**config.mk**
```make
export PLATFORM = asap7
export DESIGN_NAME = demux_reg_bank_8
export DESIGN_NICKNAME = d
export VERILOG_FILES = /design/src/rtl/demux_reg_bank_8.sv
export SDC_FILE = /design/constraint.sdc
export NUM_CORES = 1
export LEC_CHECK = 0
export ABC_AREA = 1
export BUFFER_PORTS_ARGS = -buffer_cell BUFx2_ASAP7_75t_R
export CAP_MARGIN = 30
export CELL_PAD_IN_SITES_DETAIL_PLACEMENT = 1
export CELL_PAD_IN_SITES_GLOBAL_PLACEMENT = 1
export CORE_UTILIZATION = 48
export CORNER = TC
export CTS_BUF_LIST = BUFx8_ASAP7_75t_R
export DETAILED_ROUTE_END_ITERATION = 6
export HOLD_SLACK_MARGIN = 6.0
export PLACE_DENSITY_LB_ADDON = 0.1
export REMOVE_ABC_BUFFERS = 1
export SYNTH_ARGS = -nofsm -noshare
export SYNTH_HDL_FRONTEND = slang
export SYNTH_SLANG_ARGS = --single-unit
```
**constraint.sdc**
```tcl
# times in ps, capacitances in fF
create_clock -name CLK -period 970 [get_ports CLK]
set_input_delay 0 -clock CLK [delete_from_list [all_inputs] [get_ports CLK]]
set_output_delay 0 -clock CLK [all_outputs]
set_load 5 [all_outputs]
```
**src/rtl/demux_reg_bank_8.sv**
```systemverilog
// Eight-entry write-steered register bank with per-entry valid flags and a one-entry-per-cycle flush.
// Optional byte-strobed writes when DEMUX_REG_BANK_BYTE_STROBE_EN is defined (adds the BE port).
module demux_reg_bank_8 #(
    parameter int WIDTH = 32
) (
    input  logic             CLK,
    input  logic             RST,
    input  logic [WIDTH-1:0] D,
    input  logic [2:0]       Sel,
    input  logic             WE,
    input  logic             FLUSH,
`ifdef DEMUX_REG_BANK_BYTE_STROBE_EN
    input  logic [WIDTH/8-1:0] BE,
`endif
    output logic [WIDTH-1:0] Q0,
    output logic [WIDTH-1:0] Q1,
    output logic [WIDTH-1:0] Q2,
    output logic [WIDTH-1:0] Q3,
    output logic [WIDTH-1:0] Q4,
    output logic [WIDTH-1:0] Q5,
    output logic [WIDTH-1:0] Q6,
    output logic [WIDTH-1:0] Q7,
    output logic [7:0]       VALID,
    output logic             WR_ACK,
    output logic             BUSY
);

    typedef enum logic {
        IDLE,
        FLUSHING
    } state_t;

    state_t           state;
    state_t           next_state;
    logic [2:0]       counter;
    logic [WIDTH-1:0] entries [8];
    logic             do_write;
    logic             do_clear;
    logic             start_flush;
    logic [WIDTH-1:0] write_word;
    logic             write_sets_valid;

    always_ff @(posedge CLK or posedge RST) begin
        if (RST) begin
            state <= IDLE;
        end else begin
            state <= next_state;
        end
    end

    // A flush request in IDLE takes priority over a simultaneous write, which is dropped.
    always_comb begin
        next_state  = state;
        do_write    = 1'b0;
        do_clear    = 1'b0;
        start_flush = 1'b0;
        case (state)
            IDLE: begin
                if (FLUSH) begin
                    start_flush = 1'b1;
                    next_state  = FLUSHING;
                end else if (WE) begin
                    do_write = 1'b1;
                end
            end
            FLUSHING: begin
                do_clear = 1'b1;
                if (counter == 3'd7) begin
                    next_state = IDLE;
                end
            end
            default: next_state = IDLE;
        endcase
    end

`ifdef DEMUX_REG_BANK_BYTE_STROBE_EN
    // Bytes without a strobe keep the entry's current contents.
    always_comb begin
        write_word = entries[Sel];
        for (int k = 0; k < WIDTH/8; k++) begin
            if (BE[k]) begin
                write_word[8*k +: 8] = D[8*k +: 8];
            end
        end
        write_sets_valid = |BE;
    end
`else
    assign write_word       = D;
    assign write_sets_valid = 1'b1;
`endif

    always_ff @(posedge CLK or posedge RST) begin
        if (RST) begin
            for (int i = 0; i < 8; i++) begin
                entries[i] <= '0;
            end
            VALID   <= 8'h00;
            WR_ACK  <= 1'b0;
            BUSY    <= 1'b0;
            counter <= 3'd0;
        end else begin
            WR_ACK <= do_write;
            BUSY   <= (next_state == FLUSHING);
            if (start_flush) begin
                counter <= 3'd0;
            end
            // The counter parks at 7 after the last clear so a flush never wraps.
            if (do_clear) begin
                entries[counter] <= '0;
                VALID[counter]   <= 1'b0;
                if (counter != 3'd7) begin
                    counter <= counter + 3'd1;
                end
            end
            if (do_write) begin
                entries[Sel] <= write_word;
                if (write_sets_valid) begin
                    VALID[Sel] <= 1'b1;
                end
            end
        end
    end

    assign Q0 = entries[0];
    assign Q1 = entries[1];
    assign Q2 = entries[2];
    assign Q3 = entries[3];
    assign Q4 = entries[4];
    assign Q5 = entries[5];
    assign Q6 = entries[6];
    assign Q7 = entries[7];

endmodule

```
Word level (Yosys, flattened, before mapping)
Index checks and enable logic that the tools add are counted.

Output and inout port bits: 266. Logic and storage cells: 59. Register bits after elaboration: 269.

Reductions and logical operators: 4. Muxes and demuxes: 24. Add/sub/neg operators: 1. Bitwise logic cells: 8. $lt $le $gt $ge: 8. Eq/ne operators: 2.

Operator list (number): $mux 256 (2); $and 256x256->256 (1); $bwmux 256 (1); $not 256->256 (1); $demux 32 s3 (2); $mux 32 (2); $mux 8 (2); $mux 1 (9); $mux 3 (3); $and 8x8->8 (1); $ge 4x4->1 const B (2); $lt 3x4->1 const B (2); $lt 4x1->1 const B (2); $not 3->4 (2); $not 8->8 (1); $or 8x8->8 (1); $demux 1 s3 (2); $ge 3x1->1 const B (2); $logic_and 1x1->1 (4); $add 3x1->3 const B (1); $eq 3x3->1 const B (1); $ne 3x3->1 const B (1); $pmux 1 s2 (1); $not 1->1 (1).

Longest topological paths before layout
Gate-level depths: netlist of run 1.

Depth after elaboration: 10. Mapped depth: 8. Mapped depth without buffers: 5.

Worst setup path before layout of run 1
OpenSTA, ideal clock, no wires.

Path type: register to register. Start point: reg counter[2]. End point: reg entries (netlist bit Q2[10]). Arrival time: 229.1 ps. Cell stages (with the launch flop): 8. Library setup time: 21.7 ps. Data required time: 948.3 ps. Path buffers: 2. Slack: 719.3 ps. Clock period less this slack: 250.7 ps. Path through: DFFASRHQNx1 -> INVx1 -> NOR2x1 -> BUFx3 -> BUFx2 -> AOI21x1 -> OAI21x1 -> NAND2x2.

Cells in the longest elaborated chain, start to end: 10. Elaborated cells on any way between the ends: 11. Classes of those cells: order compare (2); mux (5); bitwise (3); reduce/logical (1).

Ends and longest elaborated chain: start, declared (line 35) `logic [2:0] counter;`; start signal, assigned (line 112) `counter <= counter + 3'd1;`; $not 3->4 (implied by the code) (*) (line 109) `entries[counter] <= '0;`; $ge 4x4->1 (implied by the code) / $lt 4x1->1 (equally long branches) (line 109); $logic_and 1x1->1 (implied by the code) (line 109); $mux 32 (implied by the code) (line 109); $demux 32 s3 (*) (line 109); $not 256->256 (no source line) (*); $and 256x256->256 (no source line) (*); $mux 256 (*) (line 108) `if (do_clear) begin`; $bwmux 256 (line 116) `entries[Sel] <= write_word;`; $mux 256 (*) (line 115) `if (do_write) begin`; end signal, assigned by index (line 116); end, declared (line 36) `logic [WIDTH-1:0] entries [8];`.

Every way passes the cells marked *; elsewhere a longest branch is shown, timed or not.

==> flow_metrics.env, run 1 <==
export IMPL_drc=0
export IMPL_io_buffers=304
export IMPL_antenna_cells=0
export IMPL_place_hpwl_um=4490
export IMPL_drv_cap=0
export IMPL_drt_total_wl_um=7510
export IMPL_avgSynthCellArea_um2=0.148
export IMPL_fin_crit_sh=0.514
export IMPL_rsz0062_at_grt="no"
export IMPL_ioPinCount=305
export IMPL_fp_dieW_um=25.7
export IMPL_fin_crit_ps=499
export IMPL_cellPowerDensity_nw_per_um2=4400
export IMPL_ys_types=25
export IMPL_most_common_layout_cells="BUFx2 (448), INVx1 (288), DFFASRHQNx1 (269), TIEHIx1 (269), OAI21x1 (263)"
export IMPL_layout_commonest_cell="BUFx2"
export IMPL_critPathKind="reg -> reg"
export IMPL_hold_buffers=145
export IMPL_vias=19790
export IMPL_yosysTopAreaCell="DFFASRHQNx1"
export IMPL_dr_pass1_iters=4
export IMPL_relSlewSlack=-0.0723
export IMPL_cts_tree="built"
export IMPL_clk_latency_ps=85
export IMPL_place_gp_congestion=0.561
export IMPL_die_y_um=25.7
export IMPL_synthArstFlopShare=1.00
export IMPL_layout_drive_gt1_share=0.279
export IMPL_finalSetupViolCount=0
export IMPL_via_per_inst=7.62
export IMPL_vdd_ir_drop_worst_mv=1.78
export IMPL_synth_seq_area_share=0.379
export IMPL_fmax_mhz=2010
export IMPL_cts_setup_buffers=0
export IMPL_cp_max_fo=67
export IMPL_cp_start_kind="flip-flop"
export IMPL_start_util=0.485
export IMPL_clockBufferDepth=3
export IMPL_place_inst=2394
export IMPL_clk_pin_slew_ps=15
export IMPL_ys_ff_latch=269
export IMPL_clock_skew_final_ps=6.03
export IMPL_worstMarginPinSlew_ps=343
export IMPL_wl_per_cell_um=2.89
export IMPL_cp_arrival_ps=575
export IMPL_die_area_um2=660
export IMPL_grt_pass1_vias=18688
export IMPL_syn_to_final_growth_pct=16.5
export IMPL_yosysTopAreaCellShare=0.379
export IMPL_worstHoldPathType="in -> reg"
export IMPL_overflow=0
export IMPL_fin_cells=2598
export IMPL_row_count=87
export IMPL_clkSinkCount=269
export IMPL_cts_max_level=2
export IMPL_grt_start_max_net_pins=95
export IMPL_violations="max-slew violations"
export IMPL_status="finished, violations left"
export IMPL_leakage_nw=234
export IMPL_syn_inst=1815
export IMPL_nets=2443
export IMPL_drtIter0Drc=355
export IMPL_final_antenna_net_count=0
export IMPL_hold_viol_final=0
export IMPL_ys_warn_count=1
export IMPL_grt_pass1_wl_um=11300
export IMPL_finish_utilization=0.565
export IMPL_maxSlewViolCount=19
export IMPL_cts_buffers=36
export IMPL_critical_path_required_ps=1047
export IMPL_syn_area_um2=269
export IMPL_synth_ff_type="DFFASRHQNx1"
export IMPL_grt_usage=0.136
export IMPL_end_kind="flip-flop"
export IMPL_total_power_mw=1.38
export IMPL_tns_ps=0
export IMPL_yosys_top_cells_area="DFFASRHQNx1 (38%), NAND3x1 (15%), OAI21x1 (11%)"
export IMPL_root_buffer="BUFx8"
export IMPL_coreArea_um2=556
## power by group
group	switching (mW)	internal, mW
sequential	0.0607	0.324
combinational	0.528	0.195
clock	0.125	0.146
total	0.714	0.665
## metrics by stage
step | setup WS (ps) | hold slack, ps | instance area (µm²)
5_1_grt | 474 | 8.32 | 314
4_1_cts | 492 | 6.77 | 313
3_3_place_gp | 495 | 26.9 | 292
2_1_floorplan | 32.3 | -2.78 | 261
3_5_place_dp | 491 | 26.7 | 295
6_report | 471 | 11.3 | 314
## cells in the mapped netlist (2+ instances only)
| library cell | number |
|---|---|
| OAI21x1 | 263 |
| NAND3x1 | 256 |
| NOR2x1 | 8 |
| BUFx2 | 124 |
| NOR2x2 | 4 |
| OA21x2 | 2 |
| BUFx3 | 33 |
| INVx1 | 279 |
| NAND3x2 | 3 |
| AO21x1 | 8 |
| NAND2x1 | 129 |
| BUFx4 | 8 |
| BUFx4f | 13 |
| AOI21x1 | 256 |
| BUFx6f | 5 |
| NAND2x2 | 128 |
| AND2x2 | 4 |
| DFFASRHQNx1 | 269 |
| BUFx12f | 17 |
## metal layers
metal | up-vias | GRT usage | wire length (µm)
M6 | 0 | 0 | 0
M3 | 1248 | 0.289 | 3860
M4 | 237 | 0.0339 | 684
M2 | 11627 | 0.312 | 2760
M5 | 0 | 0.0261 | 210
M7 | - | 0 | 0
M1 | 6678 | - | -
## worst max-delay path: stages, from the launching register on
cell         delay (ps)
DFFASRHQNx1         105
NAND3x2              44
NOR2x1               20
BUFx6f               40
BUFx6f              102
NAND3x1              37
BUFx2                28
NAND2x1               8
## worst paths after layout
path                       startpoint        to  slack [ps]  cells past startpoint
max                              BUSY    Q4[30]         471                      7
min                            Sel[2]    Q0[31]          11                      5
max reg2reg                      BUSY    Q4[30]         471                      7
min reg2reg                  VALID[7]  VALID[7]          64                      1
max in group asynchronous         RST    Q7[22]         817                      8
min in group asynchronous         RST    Q0[28]          13                      7
## kinds of logic after synthesis
kind of cell,after synthesis,synth area share
compound gates,531,0.229
other cells,1,0.000162
simple gates,532,0.273
flops,269,0.379
buf+inv,482,0.119
## sequential cells by signal, indices dropped and copies added, names as in the netlist
name	count
Q2	32
counter	3
WR_ACK	1
Q6	32
Q4	32
Q5	32
Q1	32
Q0	32
VALID	8
Q7	32
BUSY	1
Q3	32
## area by class of cell
cell class	instances	area, µm²
timing repair buffer	484	39.1
inverter	281	12.6
sequential	269	102
tap	174	5.07
clock buffer	41	7.17
multi-input combinational	1063	135
clock inverter	17	0.816
tie	269	11.8
fill	3899	242
No activity file was read; power rests on OpenSTA's default activity.
==> run 2: changes to the inputs <==
--- a/config.mk
+++ b/config.mk
@@ -10,7 +10,7 @@
 export CAP_MARGIN = 30
 export CELL_PAD_IN_SITES_DETAIL_PLACEMENT = 1
 export CELL_PAD_IN_SITES_GLOBAL_PLACEMENT = 1
-export CORE_UTILIZATION = 48
+export CORE_UTILIZATION = 44
 export CORNER = TC
 export CTS_BUF_LIST = BUFx8_ASAP7_75t_R
 export DETAILED_ROUTE_END_ITERATION = 6
==> constraint.sdc (replaced) <==
# times in ps, capacitances in fF
create_clock -name CLK -period 410 [get_ports CLK]
set_input_delay 0 -clock CLK [delete_from_list [all_inputs] [get_ports CLK]]
set_output_delay 0 -clock CLK [all_outputs]
set_load 5 [all_outputs]
==> run 2 against run 1 <==
Register-to-register slack worse by 420 ps. Final area up 0.83%. The run now ends clean. Critical endpoint is now Q0[22]. Sequential power up 140%. Sequential cell count unchanged. Largest power group unchanged.
==> flow_metrics.env, run 2 (synthesis results as in run 1) <==
export IMPL_antenna_cells=0
export IMPL_grt_pass1_vias=18663
export IMPL_overflow=0
export IMPL_wl_per_cell_um=2.87
export IMPL_wl_m4_um=692
export IMPL_vdd_ir_drop_worst_mv=5.90
export IMPL_row_count=91
export IMPL_cts_tree="built"
export IMPL_start_util=0.444
export IMPL_swShare=0.515
export IMPL_grt_usage=0.128
export IMPL_cp_arrival_ps=430
export IMPL_cts_buffers=37
export IMPL_layout_setup_ws_ps=56.3
export IMPL_fin_crit_ps=354
export IMPL_coreArea_um2=606
export IMPL_fin_cells=2638
export IMPL_r2r_start="BUSY"
export IMPL_dr_pass1_iters=4
export IMPL_wl_m3_um=3790
export IMPL_hold_viol_final=0
export IMPL_die_area_um2=715
export IMPL_hold_depth=6
export IMPL_cp_max_fo=31
export IMPL_layout_drive_gt1_share=0.289
export IMPL_clkSinkCount=269
export IMPL_nets=2478
export IMPL_drtIter0Drc=345
export IMPL_worstHoldPathType="in -> reg"
export IMPL_switchingPower_mw=1.69
export IMPL_syn_to_final_growth_pct=17.5
export IMPL_dp_slack_ps=64.3
export IMPL_combPwrFrac=0.525
export IMPL_cp_start_kind="flip-flop"
export IMPL_place_gp_congestion=0.554
export IMPL_m2_length_um=2870
export IMPL_drt_total_wl_um=7560
export IMPL_critical_path_startpoint="BUSY"
export IMPL_relSlewSlack=0.234
export IMPL_r2r_end="Q0[22]"
export IMPL_fp_dieW_um=26.7
export IMPL_final_antenna_net_count=0
export IMPL_clk_pin_slew_ps=15
export IMPL_slowest_stage="DFFASRHQNx1"
export IMPL_fin_hold_ws_ps=15.9
export IMPL_seqPwrFrac=0.278
export IMPL_multiInputGateArea_um2=135
export IMPL_clockBufferDepth=3
export IMPL_postCtsResizedCells=0
export IMPL_finalSetupViolCount=0
export IMPL_cellPowerDensity_nw_per_um2=10400
export IMPL_end_kind="flip-flop"
export IMPL_grt_pass1_wl_um=11300
export IMPL_fill_cells=4138
export IMPL_die_y_um=26.7
export IMPL_layout_commonest_cell="BUFx2"
export IMPL_rrSetupSlack_ps=56
export IMPL_cts_max_level=2
export IMPL_clk_latency_ps=83
export IMPL_grt_start_max_net_pins=70
export IMPL_via_per_inst=7.49
export IMPL_drv_cap=0
export IMPL_place_inst=2434
export IMPL_most_common_layout_cells="BUFx2 (452), INVx1 (287), DFFASRHQNx1 (269), TIEHIx1 (269), OAI21x1 (263)"
export IMPL_fmax_mhz=2830
export IMPL_status="finished, final reports clean"
export IMPL_drc=0
export IMPL_root_buffer="BUFx8"
export IMPL_leakage_nw=239
export IMPL_worstPathCellList="NAND3x2 > NOR2x1 > BUFx6f > NAND3x1 > NAND2x2"
export IMPL_io_buffers=304
export IMPL_critPathKind="reg -> reg"
export IMPL_ff_latch_area_um2=102
export IMPL_rsz0062_at_grt="no"
export IMPL_ff2ff_path_depth=5
export IMPL_clock_skew_final_ps=4.48
export IMPL_fin_crit_sh=0.863
export IMPL_place_hpwl_um=4650
export IMPL_worstMarginPinSlew_ps=245
export IMPL_intPower_mw=1.60
export IMPL_ioPinCount=305
export IMPL_maxSlewViolCount=0
export IMPL_critical_path_required_ps=486
export IMPL_vias=19763
export IMPL_crit_end="Q0[22]"
export IMPL_max_stage_delay_ps=104
export IMPL_clockPowerShare=0.197
export IMPL_total_power_mw=3.29
run 2: cell types whose count changed in the layout (fill, tap and decap cells not counted):
cell / change
BUFx10: +6
BUFx2: +4
BUFx24: -6
BUFx3: +15
BUFx6f: +16
INVx1: -1
INVx2: -1
INVx3: -1
run 2: what timing repair did:
action                                  4_1_cts  5_1_grt
hold buffers                                148        0
endpoints found under the setup margin        0        0
setup buffers                                 0        0
endpoints found under the hold margin       308        0
run 2: cell type report:
cell class              count  share of cell area
repair buffers            518               0.131
clock inverters            14             0.00203
well taps                 182              0.0168
flip-flops and latches    269               0.322
multi-input cells        1063               0.428
inverters                 281              0.0397
clock buffers              42              0.0232
tie cells                 269              0.0372
run 2: power by group through the flow:
stage                     clock network [mW]  logic, mW  registers, mW
after floorplan                            0       1.20          0.896
final                                  0.646       1.73          0.914
after detailed placement                   0       1.71          0.927
after CTS                              0.650       1.74          0.915
after global placement                     0       1.70          0.925
after global routing                   0.679       1.80          0.925
run 2: critical path, delay by kind of cell, from the launching register on:
| family | cells | cell delay (ps) |
|---|---|---|
| simple gates | 4 | 157 |
| flops | 1 | 104 |
| buf+inv | 1 | 55 |
run 2: worst min path at each step:
stage	from	endpoint	slack, ps
CTS	D[0]	Q6[0]	9
global route	D[23]	Q6[23]	12
finish	D[0]	Q6[0]	16
detailed placement	FLUSH	counter[2]	27
floorplan	FLUSH	counter[2]	-3
global placement	FLUSH	counter[2]	27
run 2: per-stage QoR:
step / utilization / cell area, µm² / TNS (ps)
after floorplan: - / 261 / -214778
after detailed placement: 0.491 / 298 / 0
final: 0.522 / 316 / 0
after global routing: 0.522 / 316 / 0
after global placement: 0.491 / 298 / 0
after CTS: 0.522 / 316 / 0
run 2: layer usage:
metal,vias up,share of wire,track usage
M1,6745,-,-
M6,0,0,0
M5,0,0.028,0.0224
M7,-,0,0
M3,1135,0.50,0.265
M2,11659,0.38,0.304
M4,224,0.091,0.0300
==> run 3: changes to the inputs <==
--- a/config.mk
+++ b/config.mk
@@ -10,6 +10,7 @@
 export CAP_MARGIN = 30
 export CELL_PAD_IN_SITES_DETAIL_PLACEMENT = 1
 export CELL_PAD_IN_SITES_GLOBAL_PLACEMENT = 1
+export CORE_MARGIN = 1.2
 export CORE_UTILIZATION = 44
 export CORNER = TC
 export CTS_BUF_LIST = BUFx8_ASAP7_75t_R
==> run 3 against run 2 <==
Sequential share of layout area fell by 0.098 points. Non-clock buffer count fell by 1. Clock power rose by 4.3%. First-iteration DRC count fell by 16%. Combinational power barely moved. Worst hold slack improved by 0.36 ps. Largest cell class unchanged. Core utilization rose by 0.16 points. Critical path type unchanged.
==> flow_metrics.env, run 3 (synthesis results as in run 1) <==
export IMPL_critPathKind="reg -> reg"
export IMPL_cellPowerDensity_nw_per_um2=10400
export IMPL_cp_arrival_ps=459
export IMPL_nets=2477
export IMPL_final_antenna_net_count=0
export IMPL_fin_crit_sh=0.931
export IMPL_layout_commonest_cell="BUFx2"
export IMPL_leakage_nw=240
export IMPL_relSlewSlack=0.0373
export IMPL_coreArea_um2=606
export IMPL_worstMarginPinSlew_ps=308
export IMPL_wl_per_cell_um=2.84
export IMPL_io_buffers=304
export IMPL_clock_skew_final_ps=4.43
export IMPL_row_count=91
export IMPL_fin_hold_ws_ps=16.3
export IMPL_multiInputGateArea_um2=135
export IMPL_root_buffer="BUFx8"
export IMPL_dr_pass1_iters=4
export IMPL_die_y_um=27.1
export IMPL_place_inst=2432
export IMPL_fin_crit_ps=382
export IMPL_syn_to_final_growth_pct=17.8
export IMPL_clockBufferDepth=3
export IMPL_rsz0062_at_grt="no"
export IMPL_critPathBufInv=2
export IMPL_clkSinkCount=269
export IMPL_fin_area_um2=317
export IMPL_drc=0
export IMPL_hold_viol_final=0
export IMPL_clk_pin_slew_ps=15
export IMPL_critical_path_required_ps=487
export IMPL_cts_tree="built"
export IMPL_maxSlewViolCount=0
export IMPL_cts_max_level=2
export IMPL_cts_buffers=37
export IMPL_clk_latency_ps=84
export IMPL_vias=19736
export IMPL_drtIter0Drc=291
export IMPL_drv_cap=0
export IMPL_fin_cells=2645
export IMPL_fmax_mhz=2620
export IMPL_layout_drive_gt1_share=0.289
export IMPL_grt_start_max_net_pins=66
export IMPL_overflow=0
export IMPL_antenna_cells=0
export IMPL_critPathTopFamily="simple AND/OR/NAND/NOR gates"
export IMPL_finish_utilization=0.523
export IMPL_via_per_inst=7.46
export IMPL_worstPathCellList="NAND3x2 > NOR2x1 > BUFx24 > NAND3x1 > NAND2x1 > BUFx2"
export IMPL_tns_ps=0
export IMPL_cp_start_kind="flip-flop"
export IMPL_fill_cells=4078
export IMPL_grt_usage=0.122
export IMPL_place_hpwl_um=4710
export IMPL_status="finished, final reports clean"
export IMPL_ioPinCount=305
export IMPL_max_stage_delay_ps=82
export IMPL_end_kind="flip-flop"
export IMPL_grt_pass1_wl_um=11300
export IMPL_most_common_layout_cells="BUFx2 (451), INVx1 (291), DFFASRHQNx1 (269), TIEHIx1 (269), OAI21x1 (263)"
export IMPL_die_area_um2=737
export IMPL_place_gp_congestion=0.552
export IMPL_worstHoldPathType="in -> reg"
export IMPL_ff_latch_area_um2=102
export IMPL_drt_total_wl_um=7520
export IMPL_fp_dieW_um=27.1
export IMPL_slowest_stage="DFFASRHQNx1"
export IMPL_cp_max_fo=60
export IMPL_start_util=0.444
export IMPL_grt_pass1_vias=18571
export IMPL_placed_area_um2=298
export IMPL_vdd_ir_drop_worst_mv=5.82
export IMPL_finalSetupViolCount=0
[run 3: repair_timing]
item,CTS,global route
endpoints found under the setup margin,0,6
setup buffers,0,1
hold buffers,148,0
hold endpoints to repair,324,0
[run 3: final timing paths]
check / start / endpoint / slack (ps) / cells after the start
max: BUSY / Q4[13] / 28 / 6
min: Sel[2] / Q6[8] / 16 / 5
max reg2reg: BUSY / Q4[13] / 28 / 6
min reg2reg: VALID[7] / VALID[7] / 62 / 1
max in group asynchronous: RST / Q4[31] / 330 / 7
min in group asynchronous: RST / Q6[16] / 21 / 7
[run 3: stage by stage]
step | setup slack [ps] | power (mW)
global placement | 64.9 | 2.62
finish | 28.1 | 3.31
global route | 28.7 | 3.43
CTS | 58.5 | 3.32
floorplan | -528 | 2.10
detailed placement | 60.2 | 2.63
[run 3: power by group]
part	internal [mW]	switching, mW
Combinational	0.476	1.25
Clock	0.371	0.303
Sequential	0.767	0.144
Total	1.61	1.69
[run 3: final cells by class]
| class | count | share of cell area |
|---|---|---|
| Timing Repair Buffer | 517 | 0.132 |
| Tap cell | 182 | 0.0167 |
| Clock buffer | 44 | 0.0243 |
| Tie cell | 269 | 0.0371 |
| Clock inverter | 20 | 0.00299 |
| Sequential cell | 269 | 0.321 |
| Multi-Input combinational cell | 1063 | 0.426 |
| Inverter | 281 | 0.0396 |
[run 3: worst register-to-register path: cells and delay by family, from the launching register on]
family / cells / stage delay [ps]
DFF: 1 / 82
buffers and inverters: 2 / 61
and+or+nand+nor: 4 / 233
[run 3: routing by layer]
metal / vias to the layer above / wire length (µm) / global-route usage
M6: 0 / 0 / 0
M2: 11588 / 2880 / 0.288
M1: 6751 / - / -
M3: 1161 / 3760 / 0.255
M4: 236 / 667 / 0.0311
M5: 0 / 199 / 0.0198
M7: - / 0 / 0
